===== src/rtl/jump_controller.sv =====
`timescale 1ns/1ps
// jump_controller: sequences one JAL/JALR at a time through
// execute -> (link writeback) -> PC redirect, or execute -> trap.
module jump_controller #(
  parameter int unsigned XLEN           = 32,
  parameter int unsigned REG_ADDR_WIDTH = 5
) (
  input  logic                      clk,
  input  logic                      reset,

  input  logic                      req_valid,
  output logic                      req_ready,
  input  logic                      req_is_jalr,
  input  logic [XLEN-1:0]           req_pc,
  input  logic [2:0]                req_funct3,
  input  logic [XLEN-1:0]           req_rs1_value,
  input  logic [XLEN-1:0]           req_immediate,
  input  logic [REG_ADDR_WIDTH-1:0] req_rd,

  output logic                      rd_write_valid,
  input  logic                      rd_write_ready,
  output logic [REG_ADDR_WIDTH-1:0] rd_write_addr,
  output logic [XLEN-1:0]           rd_write_data,

  output logic                      pc_redirect_valid,
  output logic [XLEN-1:0]           pc_redirect_target,
  output logic                      flush,

  output logic                      exception_valid,
  input  logic                      exception_ack,
  output logic [3:0]                exception_cause,
  output logic [XLEN-1:0]           exception_tval,

  output logic                      busy
);

  typedef enum logic [2:0] {
    S_IDLE,
    S_EXECUTE,
    S_WRITEBACK,
    S_REDIRECT,
    S_TRAP
  } state_t;

  localparam logic [3:0] CAUSE_MISALIGNED = 4'd0;
  localparam logic [3:0] CAUSE_ILLEGAL    = 4'd2;

  state_t state;
  state_t state_nxt;

  // Latched request operands
  logic                      is_jalr_q;
  logic [XLEN-1:0]           pc_q;
  logic [2:0]                funct3_q;
  logic [XLEN-1:0]           rs1_q;
  logic [XLEN-1:0]           imm_q;
  logic [REG_ADDR_WIDTH-1:0] rd_q;

  // Results registered at the end of EXECUTE
  logic [XLEN-1:0]           link_q;
  logic [XLEN-1:0]           target_q;
  logic [3:0]                exc_cause_q;
  logic [XLEN-1:0]           exc_tval_q;

  // Execute-stage arithmetic on latched operands
  logic [XLEN-1:0]           sum_c;
  logic [XLEN-1:0]           target_c;
  logic [XLEN-1:0]           link_c;
  logic                      illegal_c;
  logic                      misaligned_c;

  // Target/link computation and fault detection; all sums wrap mod 2^XLEN
  always_comb begin
    sum_c        = (is_jalr_q ? rs1_q : pc_q) + imm_q;
    target_c     = is_jalr_q ? {sum_c[XLEN-1:1], 1'b0} : sum_c;
    link_c       = pc_q + XLEN'(4);
    illegal_c    = is_jalr_q && (funct3_q != 3'b000);
    misaligned_c = target_c[1];
  end

  // State register
  always_ff @(posedge clk or posedge reset) begin
    if (reset) begin
      state <= S_IDLE;
    end else begin
      state <= state_nxt;
    end
  end

  // Next-state logic; illegal encoding is checked ahead of alignment
  always_comb begin
    state_nxt = state;
    unique case (state)
      S_IDLE: begin
        if (req_valid) state_nxt = S_EXECUTE;
      end
      S_EXECUTE: begin
        if (illegal_c || misaligned_c) state_nxt = S_TRAP;
        else if (rd_q == '0)           state_nxt = S_REDIRECT;
        else                           state_nxt = S_WRITEBACK;
      end
      S_WRITEBACK: begin
        if (rd_write_ready) state_nxt = S_REDIRECT;
      end
      S_REDIRECT: begin
        state_nxt = S_IDLE;
      end
      S_TRAP: begin
        if (exception_ack) state_nxt = S_IDLE;
      end
      default: state_nxt = S_IDLE;
    endcase
  end

  // Capture the request operands on acceptance
  always_ff @(posedge clk or posedge reset) begin
    if (reset) begin
      is_jalr_q <= 1'b0;
      pc_q      <= '0;
      funct3_q  <= '0;
      rs1_q     <= '0;
      imm_q     <= '0;
      rd_q      <= '0;
    end else if (state == S_IDLE && req_valid) begin
      is_jalr_q <= req_is_jalr;
      pc_q      <= req_pc;
      funct3_q  <= req_funct3;
      rs1_q     <= req_rs1_value;
      imm_q     <= req_immediate;
      rd_q      <= req_rd;
    end
  end

  // Register link, target and exception info during EXECUTE
  always_ff @(posedge clk or posedge reset) begin
    if (reset) begin
      link_q      <= '0;
      target_q    <= '0;
      exc_cause_q <= '0;
      exc_tval_q  <= '0;
    end else if (state == S_EXECUTE) begin
      link_q      <= link_c;
      target_q    <= target_c;
      exc_cause_q <= illegal_c ? CAUSE_ILLEGAL : CAUSE_MISALIGNED;
      exc_tval_q  <= illegal_c ? pc_q : target_c;
    end
  end

  // Outputs decoded from state, data qualified so idle outputs read as zero
  always_comb begin
    req_ready          = 1'b0;
    rd_write_valid     = 1'b0;
    rd_write_addr      = '0;
    rd_write_data      = '0;
    pc_redirect_valid  = 1'b0;
    pc_redirect_target = '0;
    flush              = 1'b0;
    exception_valid    = 1'b0;
    exception_cause    = '0;
    exception_tval     = '0;
    busy               = (state != S_IDLE);
    unique case (state)
      S_IDLE: begin
        req_ready = 1'b1;
      end
      S_WRITEBACK: begin
        rd_write_valid = 1'b1;
        rd_write_addr  = rd_q;
        rd_write_data  = link_q;
      end
      S_REDIRECT: begin
        pc_redirect_valid  = 1'b1;
        pc_redirect_target = target_q;
        flush              = 1'b1;
      end
      S_TRAP: begin
        exception_valid = 1'b1;
        exception_cause = exc_cause_q;
        exception_tval  = exc_tval_q;
      end
      default: begin
      end
    endcase
  end

endmodule


===== config.mk =====
export PLATFORM = ihp-sg13g2
export DESIGN_NAME = jump_controller
export DESIGN_NICKNAME = d
export VERILOG_FILES = /design/src/rtl/jump_controller.sv
export SDC_FILE = /design/constraint.sdc
export NUM_CORES = 1
export LEC_CHECK = 0
export BUFFER_PORTS_ARGS = -buffer_cell sg13g2_buf_2
export CAP_MARGIN = 15
export CELL_PAD_IN_SITES_DETAIL_PLACEMENT = 0
export CELL_PAD_IN_SITES_GLOBAL_PLACEMENT = 1
export CORE_MARGIN = 20
export CORE_UTILIZATION = 47
export CTS_BUF_LIST = sg13g2_buf_8
export CTS_CLUSTER_SIZE = 8
export DETAILED_ROUTE_END_ITERATION = 10
export GPL_ROUTABILITY_DRIVEN = 0
export HOLD_SLACK_MARGIN = 0.05
export PLACE_DENSITY_LB_ADDON = 0.1
export SLEW_MARGIN = 20
export SYNTH_ARGS = -nofsm -noshare
export SYNTH_HDL_FRONTEND = slang
export SYNTH_SLANG_ARGS = --single-unit

===== constraint.sdc =====
create_clock -name clk -period 4.7 [get_ports clk]
set_input_delay 0.705 -clock clk [delete_from_list [all_inputs] [get_ports clk]]
set_output_delay 0.705 -clock clk [all_outputs]
set_load 0.02 [all_outputs]

== After elaboration in Yosys (flattened, before gate mapping) ==
Index checks and enable logic that the tools add are counted.

* Reductions and logical operators: 8
* $add $sub $neg: 2
* Equality and inequality tests: 7
* Mux-type cells: 19

{| class="wikitable"
|+ Operators by type and width
! kind !! count
|-
| $mux W32 || 5
|-
| $add A32 B3 Y32 const B || 1
|-
| $add A32 B32 Y32 || 1
|-
| $mux W3 || 4
|-
| $pmux W3 S4 || 1
|-
| $eq A3 B2 Y1 const B || 2
|-
| $mux W1 || 6
|-
| $ne A2 B2 Y1 const B || 3
|-
| $reduce_bool A3 Y1 || 2
|-
| $logic_not A5 Y1 || 1
|-
| $mux W5 || 1
|-
| $mux W4 || 1
|-
| $eq A3 B1 Y1 const B || 1
|-
| $eq A3 B3 Y1 const B || 1
|-
| $logic_not A3 Y1 || 1
|-
| $reduce_and A3 Y1 || 1
|-
| $logic_and A1 B1 Y1 || 2
|-
| $mux W2 || 1
|-
| $logic_or A1 B1 Y1 || 1
|}

* Register bits after elaboration: 208
* Output and inout port bits: 111

== Longest topological paths before layout ==
Gate-level depths: netlist of the first run.

* Word-level depth: 5
* Mapped depth: 18
* Mapped depth without buffers: 13

== Least setup slack after synthesis of the first run ==
OpenSTA, ideal clock, no wires.

* Path kind: reg-to-reg
* Start: reg pc_q[2]
* End: reg link_q[31]
* Required time: 4.572 ns
* Period minus slack after synthesis: 2.346 ns
* Cell stages (with the launch flop): 17
* Path buffers: 3
* Setup time: 0.128 ns
* Slack: 2.354 ns
* Arrival: 2.218 ns
* Cells stage by stage: dfrbpq_1 > buf_16 > nand4_1 > buf_4 > nor4_2 > and4_2 > nand4_1 > nor2_2 > nand3_1 > nor2_2 > and3_1 > buf_4 > and4_2 > and3_2 > nand2_2 > xor2_1 > o21ai_1

* Cells in the longest elaborated chain, start to end: 1

{| class="wikitable"
|+ RTL lines
! item !! RTL line !! RTL
|-
| start: declaration || 53 || <nowiki>logic [XLEN-1:0] pc_q;</nowiki>
|-
| start signal: assignment || 126 || <nowiki>pc_q <= req_pc;</nowiki>
|-
| $add A32 B3 Y32 || 76 || <nowiki>link_c = pc_q + XLEN'(4);</nowiki>
|-
| end signal: assignment || 142 || <nowiki>link_q <= link_c;</nowiki>
|-
| end: declaration || 60 || <nowiki>logic [XLEN-1:0] link_q;</nowiki>
|}

Every way passes these cells.
A chain may end at the register's enable or synchronous reset.

== Worst setup path after layout of the first run ==
Ends and elaborated chain as after synthesis.

==> results.md, run 1 <==
* Status: finished clean
* Min cycle time layout at between 3 and 4 ns
* Hpwl dp at between 30 and 40 mm
* Synth cell count leaders: dfrbpq_1 (205), mux2_1 (168), and2_1 (132)
* WL Metal3 at roughly 21 mm
* Initial antenna violation count at 0
* Leak Pwr at about 1300 nW
* Gr ovfl total at 0
* Die footprint at ~63,000 sq um
* Sw Pwr at around 0.003 W
* Power, Total at a little under 0.009 W
* Syn_area_per_cell at about 18 sq um
* Largest area contributor in the synthesized netlist: dfrbpq_1
* YS warnings at 1
* IO Port Bufs at about 220
* Routed wire length at between 40 and 50 mm
* Combinational power share at between 40% and 50%
* Max Cap Viol at 0
* Max Clk Rate at roughly 320 MHz
* First-pass GRT wire length at between 60 and 70 mm
* Die height at around 250 microns
* Hold Fails Final Rpt at 0
* Area fraction in compound gates after synthesis at 8.505%
* Clock Tree Buf Depth at 3
* Setup CP Type: reg -> reg
* Drt drc at 0
* Layout fillers at 2,395
* Fin cells at between 1,000 and 1,500
* H-Tree Depth at 2
* Largest net degree at the start of global routing at 9
* Number of global-route vias before repair at between 9,000 and 10,000
* Yosys reg bits at 205
* Largest family of logic cells by synthesized area: simple AND/OR/NAND/NOR gates
* Metal2 wire length at 23.56 mm
* Worst vdd ir at 0.004362 V
* Root Buffer Master: buf_8
* Initial DRT Pass Iterations at 4
* PwrDens at ~370 nW/um^2
* Final TNS setup at 0 ns
* Top FF cell, synth: dfrbpq_1
* Fraction of the cycle the final worst path needs at 66.13%
* Startpoint Class: flop
* Rows at 54
* Synth top area share at around half
* Post-Synthesis Cells at around 1,200
* Multiplexer share of the synthesized area at about 15%
* WL per Instance at around 31 microns
* Clk slew on worst S/H paths at 0.03 ns
* Setup violators final at 0
* Worst-skew pair later-pin latency at approximately 0.28 ns
* CTS tree: built
* Post-CTS setup buffers at 0
* Worst hold slack at roughly 0.28 ns
* Via-per-instance ratio at around 6.1
* Slew margin rel. at 72.58%
* Max-slew violations at 0
* Unique cell type count in the Yosys netlist at 37
* Pins over their fanout limit at 0
* # diodes at 0
* Arrival time worst endpoint at 3.25 ns
* CTS resizes at 0
* Area occupied by multi-input gates at approximately 9600 sq um
* Switch share at 33.33%
* Nets at 1,543
* Sequential-to-total area share from yosys stat at roughly half
* Initial Utilization at about half
* Critical path data required time at 4.84 ns
* Clock sink count at just over 200
* Clk network pwr share at about 11%
* # placed instances at ~1,400
* Area Overhead vs Synth at 12.50%
* Num CTS Buffers at 31
* Die X at between 200 and 300 microns
* Internal power at a little under 0.006 W
* Mapped Area at 20,790 sq um
* Count leader, synth: dfrbpq_1
* Synth area leaders: dfrbpq_1 (48%), mux2_1 (15%), and2_1 (5.8%), o21ai_1 (4.4%), xnor2_1 (4.1%)
* Gr usage total at a little under a tenth
* DR iter-0 viols at 310
* Simple-Gate Fraction of Synth Area at between 15 and 20%
* Antenna viol nets, final at 0
* Well tap count at 0
* DR WL Metal4 at around 370 microns
* Register Area at ~10,000 sq um
* RSZ-0062 raised after global routing: no
* Io pins at around 220
* Hold Path Class: reg -> reg
* Xor and xnor area share after synthesis at under 10%
* Register share of total power at between 40% and 50%
* # hold bufs at CTS at 0
* Ratio of cells with drive above 1 in the final layout at around 18%
* Core Region at 42,820 sq um
* DR vias at slightly below 9,000
* Area post-placement at around 23,000 sq um
* CP Max Fanout at 8
* Worst Setup End Kind: flop
* Worst Clk Skew at between 0.01 and 0.015 ns
* Design Area, Final at roughly 23,000 sq um
* Slew at the pin closest to its max-slew limit at between 0.6 and 0.7 ns
-- layout make-up --
| type | count | share of cell area (%) |
|---|---|---|
| clock buffer | 34 | 3.428 |
| inverter | 24 | 0.5584 |
| multi-input combinational | 840 | 41.14 |
| sequential | 205 | 42.93 |
| tie | 3 | 0.09307 |
| timing repair buffer | 328 | 11.86 |
-- layer usage --
layer   global-route usage, %  part of all wire [%]  vias to the layer above
Metal5                      0                     0                        -
Metal4                      0                  0.82                        0
Metal3                  15.46                    46                       73
Metal2                  21.82                    53                     4005
Metal1                      -                     -                     4645
-- worst max-delay path: stages (launching register included) --
cell and delay, ns:
dfrbpq_1 0.29, nand4_1 0.37, nor4_2 0.43, and4_2 0.31, nand4_1 0.29, nor2_2 0.15
nand3_1 0.16, nor2_2 0.11, and3_1 0.20, and4_2 0.25, and3_2 0.17, nand2_2 0.05
xor2_1 0.10, o21ai_1 0.08
-- cells by family (layout without fill, tap and decap cells) --
logic type,Yosys count,after routing
compound gates,183,183
xor+xnor,84,84
buf+inv,135,386
flops,205,205
mux,168,168
other cells,1,3
simple gates,405,405
-- sequential cells by signal (all words and copies together) (netlist names) --
| register | count |
|---|---|
| exc_cause_q | 1 |
| exc_tval_q | 32 |
| funct3_q | 3 |
| imm_q | 32 |
| is_jalr_q | 1 |
| link_q | 32 |
| pc_q | 32 |
| rd_q | 5 |
| rs1_q | 32 |
| state | 3 |
| target_q | 32 |
-- cells in the final DEF, fill, tap and decap left out, types with 4 or more instances in the layout --
master / Yosys / final
a21oi_1: 48 / 48
nand2b_1: 8 / 8
or4_1: 4 / 4
a221oi_1: 7 / 7
dfrbpq_1: 205 / 205
xor2_1: 25 / 25
and3_1: 8 / 8
a21o_1: 13 / 13
nor4_1: 7 / 7
o21ai_1: 102 / 102
nand4_1: 7 / 7
nor4_2: 4 / 4
and2_1: 132 / 132
nor2b_1: 11 / 11
nor3_1: 20 / 20
a22oi_1: 13 / 13
xnor2_1: 59 / 59
nand3_1: 22 / 22
inv_1: 24 / 24
or3_1: 4 / 4
buf_8: 5 / 34
buf_1: 93 / 111
buf_2: 4 / 217
mux2_1: 168 / 168
nor2_1: 42 / 42
or2_1: 15 / 15
nand2_1: 110 / 110
-- per-stage QoR --
| step | setup slack, ns | utilization (%) |
|---|---|---|
| CTS | 1.610 | 54.64 |
| floorplan | 0.3131 | - |
| finish | 1.592 | 54.64 |
| detailed placement | 1.628 | 52.77 |
| global placement | 1.710 | 52.77 |
| global route | 1.336 | 54.64 |
-- worst paths after layout --
kind	end	start	cells past startpoint	slack [ns]
setup / recovery	link_q[31]	pc_q[2]	13	1.59
hold / removal	exc_tval_q[1]	exc_tval_q[1]	2	0.28
setup reg to reg	link_q[31]	pc_q[2]	13	1.59
hold reg to reg	exc_tval_q[1]	exc_tval_q[1]	2	0.28
max in group asynchronous	imm_q[5]	reset	6	2.87
min in group asynchronous	link_q[15]	reset	2	0.77
-- power groups by stage --
stage / Sequential [W] / Clock (W) / Combinational, W
after global placement: 0.00413 / 0 / 0.00364
after global routing: 0.00419 / 0.00104 / 0.00408
after detailed placement: 0.00413 / 0 / 0.00367
final: 0.00409 / 0.000968 / 0.00368
after CTS: 0.00411 / 0.000974 / 0.00369
after floorplan: 0.00385 / 0 / 0.00314
Note: power is estimated with default switching activity, not from simulation.
==> inputs of run 2 (changes only) <==
CORE_UTILIZATION = 42   (was 47)
clock period = 2.84 ns   (was 4.7 ns; I/O delays follow)
==> run 2 against run 1 <==
Critical path type unchanged. Clock-buffer cell count did not move. Via count rose by 1.1%. Die area rose by 10%. Final cell count rose by 1.7%. Worst hold slack barely moved. Critical endpoint is now exc_tval_q[30].
==> results.md, run 2 (synthesized netlist as in run 1, its figures left out) <==
* Status: finished clean
* Pins over their fanout limit at 0 (unchanged)
* DR iter-0 viols at 270 (-13%)
* Max-slew violations at 0 (unchanged)
* Number of global-route vias before repair at 9,365 (+2.1%)
* Gr ovfl total at 0 (unchanged)
* Crit Reg-Reg Startpoint: is_jalr_q
* R2r worst-path depth at 16 (+3)
* Hold Path Class: reg -> reg
* IO Port Bufs at 217 (unchanged)
* Die X at 262.5 microns (+4.9%)
* Area occupied by multi-input gates at 9625 sq um (about the same)
* Well tap count at 0 (unchanged)
* Routed wire length at 46.12 mm (+3.3%)
* RSZ-0062 raised after global routing: yes
* Worst hold slack at 0.2801 ns (+0.0003800 ns)
* Clock sink count at 205 (unchanged)
* Critical R2R Capture: exc_tval_q[30]
* Clk slew on worst S/H paths at 0.03 ns (about the same)
* Initial antenna violation count at 0 (unchanged)
* Fraction of the cycle the final worst path needs at 92.40% (+26 points)
* Core Region at 48,720 sq um (+14%)
* Largest net degree at the start of global routing at 9 (unchanged)
* Reg2reg setup slack at 0.22 ns (-1.38 ns)
* # placed instances at 1,416 (+1.1%)
* Max Cap Viol at 0 (unchanged)
* Most frequent cells in the layout: buf_2 (230), dfrbpq_1 (205), mux2_1 (168)
* Nets at 1,568 (+1.6%)
* Worst vdd ir at 0.007732 V (+77%)
* Worst Hold Path EP: exc_cause_q[1]
* WL per Instance at 31.61 microns (+1.6%)
* Rows at 58 (+7.4%)
* Max Clk Rate at 381.1 MHz (+18%)
* Initial DRT Pass Iterations at 4 (unchanged)
* Slew at the pin closest to its max-slew limit at 0.9217 ns (+0.2342 ns)
* WL Metal3 at 21.22 mm (+2.5%)
* Startpoint Class: flop
* CTS tree: built
* Num CTS Buffers at 31 (unchanged)
* Commonest non-fill, non-tap cell in the layout: buf_2
* Antenna viol nets, final at 0 (unchanged)
* Worst Setup End Kind: flop
* DR WL Metal4 at 364 microns (-0.82%)
* Fin cells at 1,459 (+1.7%)
* Clock Tree Buf Depth at 3 (unchanged)
* Area Overhead vs Synth at 13.65%
* Die footprint at 68,910 sq um (+10%)
* Power, Total at 0.01463 W (+67%)
* Slew margin rel. at 63.24% (-9.3 points)
* HP Start: exc_cause_q[1]
* Layout fillers at 2,902 (+21%)
* Root Buffer Master: buf_8
* Setup CP Type: reg -> reg
* Io pins at 221 (unchanged)
* Metal2 wire length at 24.53 mm (+4.1%)
* Min cycle time layout at 2.624 ns (-0.4839 ns)
* Register Area at 10,040 sq um (unchanged)
* Via-per-instance ratio at 6.042 (-0.68%)
* DR vias at 8,815 (+1.1%)
* # diodes at 0 (unchanged)
* Setup violators final at 0 (unchanged)
* Drt drc at 0 (unchanged)
* Ratio of cells with drive above 1 in the final layout at 19.26% (+0.99 points)
* H-Tree Depth at 2 (unchanged)
* First-pass GRT wire length at 68.14 mm (+2.9%)
* Arrival time worst endpoint at 2.78 ns (-0.47 ns)
* Critical path data required time at 2.99 ns (-1.85 ns)
* Worst Clk Skew at 0.008808 ns (-0.001409 ns)
* CP Max Fanout at 6 (-2)
* Worst-skew pair later-pin latency at 0.27 ns (about the same)
* Hpwl dp at 37.45 mm (+3.2%)
* Hold Fails Final Rpt at 0 (unchanged)
* Gr usage total at 8.591% (-0.57 points)
* Die height at 262.5 microns (+4.9%)
* Initial Utilization at 42.68% (-5.9 points)
* Leak Pwr at 1694 nW (+26%)
* CP startpoint: is_jalr_q
* Hold Path Depth at 2 (unchanged)
* PwrDens at 619.2 nW/um^2 (+66%)
run 2: cell types whose count changed in the layout (fill, tap and decap cells not counted):
| cell | delta |
|---|---|
| buf_4 | +4 |
| buf_2 | +13 |
| buf_1 | +8 |
| inv_2 | +1 |
| inv_1 | -1 |
| or4_1 | -1 |
| or4_2 | +1 |
run 2: metal layers:
| layer | share of wire [%] | vias to the layer above | global-route usage (%) |
|---|---|---|---|
| Metal2 | 53 | 4063 | 20.49 |
| Metal4 | 0.79 | 0 | 0.07549 |
| Metal3 | 46 | 57 | 14.41 |
| Metal5 | 0 | - | 0 |
| Metal1 | - | 4695 | - |
run 2: how the worst max path moves through the flow:
stage,end,depth (start not counted)
after floorplan,exc_cause_q[1],1
after global placement,target_q[18],15
after detailed placement,target_q[18],15
after CTS,target_q[18],15
after global routing,target_q[18],16
final,exc_tval_q[30],16
run 2: report_power, final:
| part | internal, W | switching, W | total (W) |
|---|---|---|---|
| Sequential | 0.00593 | 0.000790 | 0.00672 |
| Combinational | 0.00296 | 0.00336 | 0.00631 |
| Clock | 0.000881 | 0.000720 | 0.00160 |
| Total | 0.00976 | 0.00487 | 0.0146 |
run 2: critical path, stage by stage, from the launching register on:
cell and delay [ns]:
dfrbpq_1 0.18, buf_2 0.15, buf_2 0.15, mux2_1 0.25
xnor2_1 0.14, nor2_1 0.11, nand2_1 0.07, or4_2 0.34
a21oi_1 0.15, a21oi_1 0.14, nor4_1 0.22, nor3_2 0.11
buf_1 0.09, o21ai_1 0.04, nand4_1 0.16, a21oi_1 0.10
a21o_1 0.09
run 2: timing repair:
| action | CTS | global route |
|---|---|---|
| hold buffers | 0 | 0 |
| gates resized for setup | 0 | 2 |
| endpoints found under the setup margin | 0 | 14 |
| setup buffers | 0 | 9 |
run 2: metrics by stage:
stage	worst slack, ns	cell area [sq um]	TNS [ns]	util, %
2_1_floorplan	0.4430	20810	0	-
3_3_place_gp	0.1039	22750	0	46.69
3_5_place_dp	0.04725	22750	0	46.69
4_1_cts	0.02470	23550	0	48.33
5_1_grt	-0.004999	23630	-0.006977	48.50
6_report	0.2158	23630	0	48.50
run 2: final cells by class:
cell class / instances / area share [%]
multi-input cells: 840 / 40.73
clock buffers: 34 / 3.393
tie cells: 3 / 0.09213
repair buffers: 353 / 12.73
inverters: 24 / 0.5605
flip-flops and latches: 205 / 42.50
==> inputs of run 3 (changes only) <==
PLACE_DENSITY_LB_ADDON = 0.15   (was 0.1)
==> run 3 against run 2 <==
Total power decreased by 0.95%. Flip-flop and latch count unchanged. Via count hardly changed. Sequential power barely moved. Worst hold slack worse by 0.00062 ns. Clock skew is 0.0039 ns higher. Cell area fell by 0.28%. Wire length about the same. Die area is the same. Core utilization down 0.14 points. Register-to-register slack improved by 0.03 ns. Critical endpoint unchanged. Largest cell class unchanged. Highest routed layer unchanged.
==> results.md, run 3 (synthesized netlist as in run 1, its figures left out) <==
* Root Buffer Master: buf_8
* Well tap count at 0 (unchanged)
* Hold Path Class: reg -> reg
* Critical R2R Capture: exc_tval_q[30]
* Gr usage total at 8.693% (+0.10 points)
* Max Cap Viol at 0 (unchanged)
* Worst Hold Path EP: link_q[6]
* Top delay family on crit path: simple AND/OR/NAND/NOR gates
* Antenna viol nets, final at 0 (unchanged)
* Core Region at 48,720 sq um (unchanged)
* Die height at 262.5 microns (unchanged)
* Via-per-instance ratio at 6.065 (+0.39%)
* Setup violators final at 0 (unchanged)
* CP Max Fanout at 7 (+1)
* Max Clk Rate at 385.1 MHz (+1.1%)
* Final core utilization at 48.37% (-0.14 points)
* WL per Instance at 31.76 microns (+0.49%)
* Commonest non-fill, non-tap cell in the layout: buf_2
* First-pass GRT wire length at 69.29 mm (+1.7%)
* Crit Reg-Reg Startpoint: is_jalr_q
* Setup CP Type: reg -> reg
* Layout fillers at 2,878 (-0.83%)
* Hold Fails Final Rpt at 0 (unchanged)
* HP Start: link_q[6]
* Rows at 58 (unchanged)
* Worst vdd ir at 0.02510 V (+220%)
* # placed instances at 1,413 (-0.21%)
* Initial antenna violation count at 0 (unchanged)
* Nets at 1,561 (-0.45%)
* CTS tree: built
* Max-slew violations at 0 (unchanged)
* Status: finished clean
* Clock sink count at 205 (unchanged)
* IO Port Bufs at 217 (unchanged)
* Area Overhead vs Synth at 13.32%
* Min cycle time layout at 2.597 ns (-0.02743 ns)
* Most frequent cells in the layout: buf_2 (221), dfrbpq_1 (204), mux2_1 (168)
* Fraction of the cycle the final worst path needs at 91.44% (-0.97 points)
* Critical path buffer and inverter count at 3 (unchanged)
* Largest net degree at the start of global routing at 9 (unchanged)
* RSZ-0062 raised after global routing: no
* Ratio of cells with drive above 1 in the final layout at 18.79% (-0.47 points)
* Num CTS Buffers at 31 (unchanged)
* Worst Setup End Kind: flop
* Worst hold slack at 0.2795 ns (-0.0006190 ns)
* Slowest Stage Delay on Critical Path at 0.28 ns (-0.06 ns)
* Die footprint at 68,910 sq um (unchanged)
* Clk slew on worst S/H paths at 0.04 ns (about the same)
* H-Tree Depth at 2 (unchanged)
* Critical-path cell list: buf_1 -> mux2_1 -> xnor2_1 -> nor4_2 -> and2_1 -> a221oi_1 -> buf_2 -> o21ai_1 -> a21oi_1 -> nor4_1 -> nor3_2 -> buf_1 -> o21ai_1 -> nand4_1 -> a21oi_1 -> a21o_1
* Slew margin rel. at 80.31% (+17 points)
* Hpwl dp at 37.59 mm (+0.37%)
* Fin cells at 1,453 (-0.41%)
* Drt drc at 0 (unchanged)
* Arrival time worst endpoint at 2.75 ns (-0.03 ns)
* Reg2reg setup slack at 0.24 ns (+0.03 ns)
* Leak Pwr at 1701 nW (+0.40%)
* Initial DRT Pass Iterations at 4 (unchanged)
* DR vias at 8,813 (-0.023%)
* Startpoint Class: flop
* Gr ovfl total at 0 (unchanged)
* Initial Utilization at 42.68% (unchanged)
* Die X at 262.5 microns (unchanged)
* Routed wire length at 46.15 mm (about the same)
* Number of global-route vias before repair at 9,570 (+2.2%)
* CP max-delay cell: nor4_2
* Final TNS setup at 0 ns (unchanged)
* Hold Path Depth at 2 (unchanged)
* Worst-skew pair later-pin latency at 0.27 ns (about the same)
* # diodes at 0 (unchanged)
* Power, Total at 0.01449 W (-0.95%)
* PwrDens at 615.1 nW/um^2 (-0.67%)
* Critical path data required time at 2.99 ns (about the same)
* R2r worst-path depth at 16 (unchanged)
* Worst Clk Skew at 0.01267 ns (+0.003863 ns)
* DR iter-0 viols at 332 (+23%)
* Slew at the pin closest to its max-slew limit at 0.4936 ns (-0.4281 ns)
* Pins over their fanout limit at 0 (unchanged)
* Io pins at 221 (unchanged)
* Clock Tree Buf Depth at 3 (unchanged)
[run 3: through the flow]
stage / setup WS (ns) / cell area [sq um]
2_1_floorplan: 0.4430 / 20810
6_report: 0.2432 / 23570
5_1_grt: 0.005853 / 23570
3_3_place_gp: 0.1315 / 22710
3_5_place_dp: 0.05664 / 22710
4_1_cts: 0.02822 / 23510
[run 3: worst max-delay path by stage]
stage,from,endpoint,slack (ns),cells after the start
after CTS,is_jalr_q,exc_tval_q[30],0.03,15
after floorplan,reset,exc_cause_q[1],0.44,1
after global placement,is_jalr_q,exc_tval_q[30],0.13,15
after detailed placement,is_jalr_q,target_q[18],0.06,15
final,is_jalr_q,exc_tval_q[30],0.24,16
after global routing,is_jalr_q,exc_tval_q[30],0.006,16
[run 3: tightest hold or removal path: cells and delay by family, from the launching register on]
kind | cells | cell delay, ns
compound gates | 1 | 0.04
flops | 1 | 0.18
simple gates | 1 | 0.03
[run 3: layout make-up]
class / count / area (sq um) / share of cell area, %
Timing Repair Buffer: 346 / 2941 / 12.48
Multi-Input combinational cell: 840 / 9634 / 40.88
Clock inverter: 2 / 12.70 / 0.05390
Clock buffer: 33 / 778.4 / 3.303
Sequential cell: 205 / 10040 / 42.62
Inverter: 24 / 132.5 / 0.5621
Tie cell: 3 / 21.77 / 0.09239
[run 3: layer usage]
layer	global-route usage (%)	vias up	wire length, microns
Metal4	0	0	655
Metal2	20.43	4053	23710
Metal5	0	-	0
Metal1	-	4681	-
Metal3	14.89	79	21790
[run 3: report_power, final]
part	switching, W	internal (W)
clock	0.000718	0.000859
sequential	0.000815	0.00593
combinational	0.00328	0.00289
[run 3: what timing repair did]
| item | in CTS | in global routing |
|---|---|---|
| endpoints found under the setup margin | 0 | 18 |
| hold buffers | 0 | 0 |
| gates resized for setup | 0 | 3 |
| setup buffers | 0 | 5 |
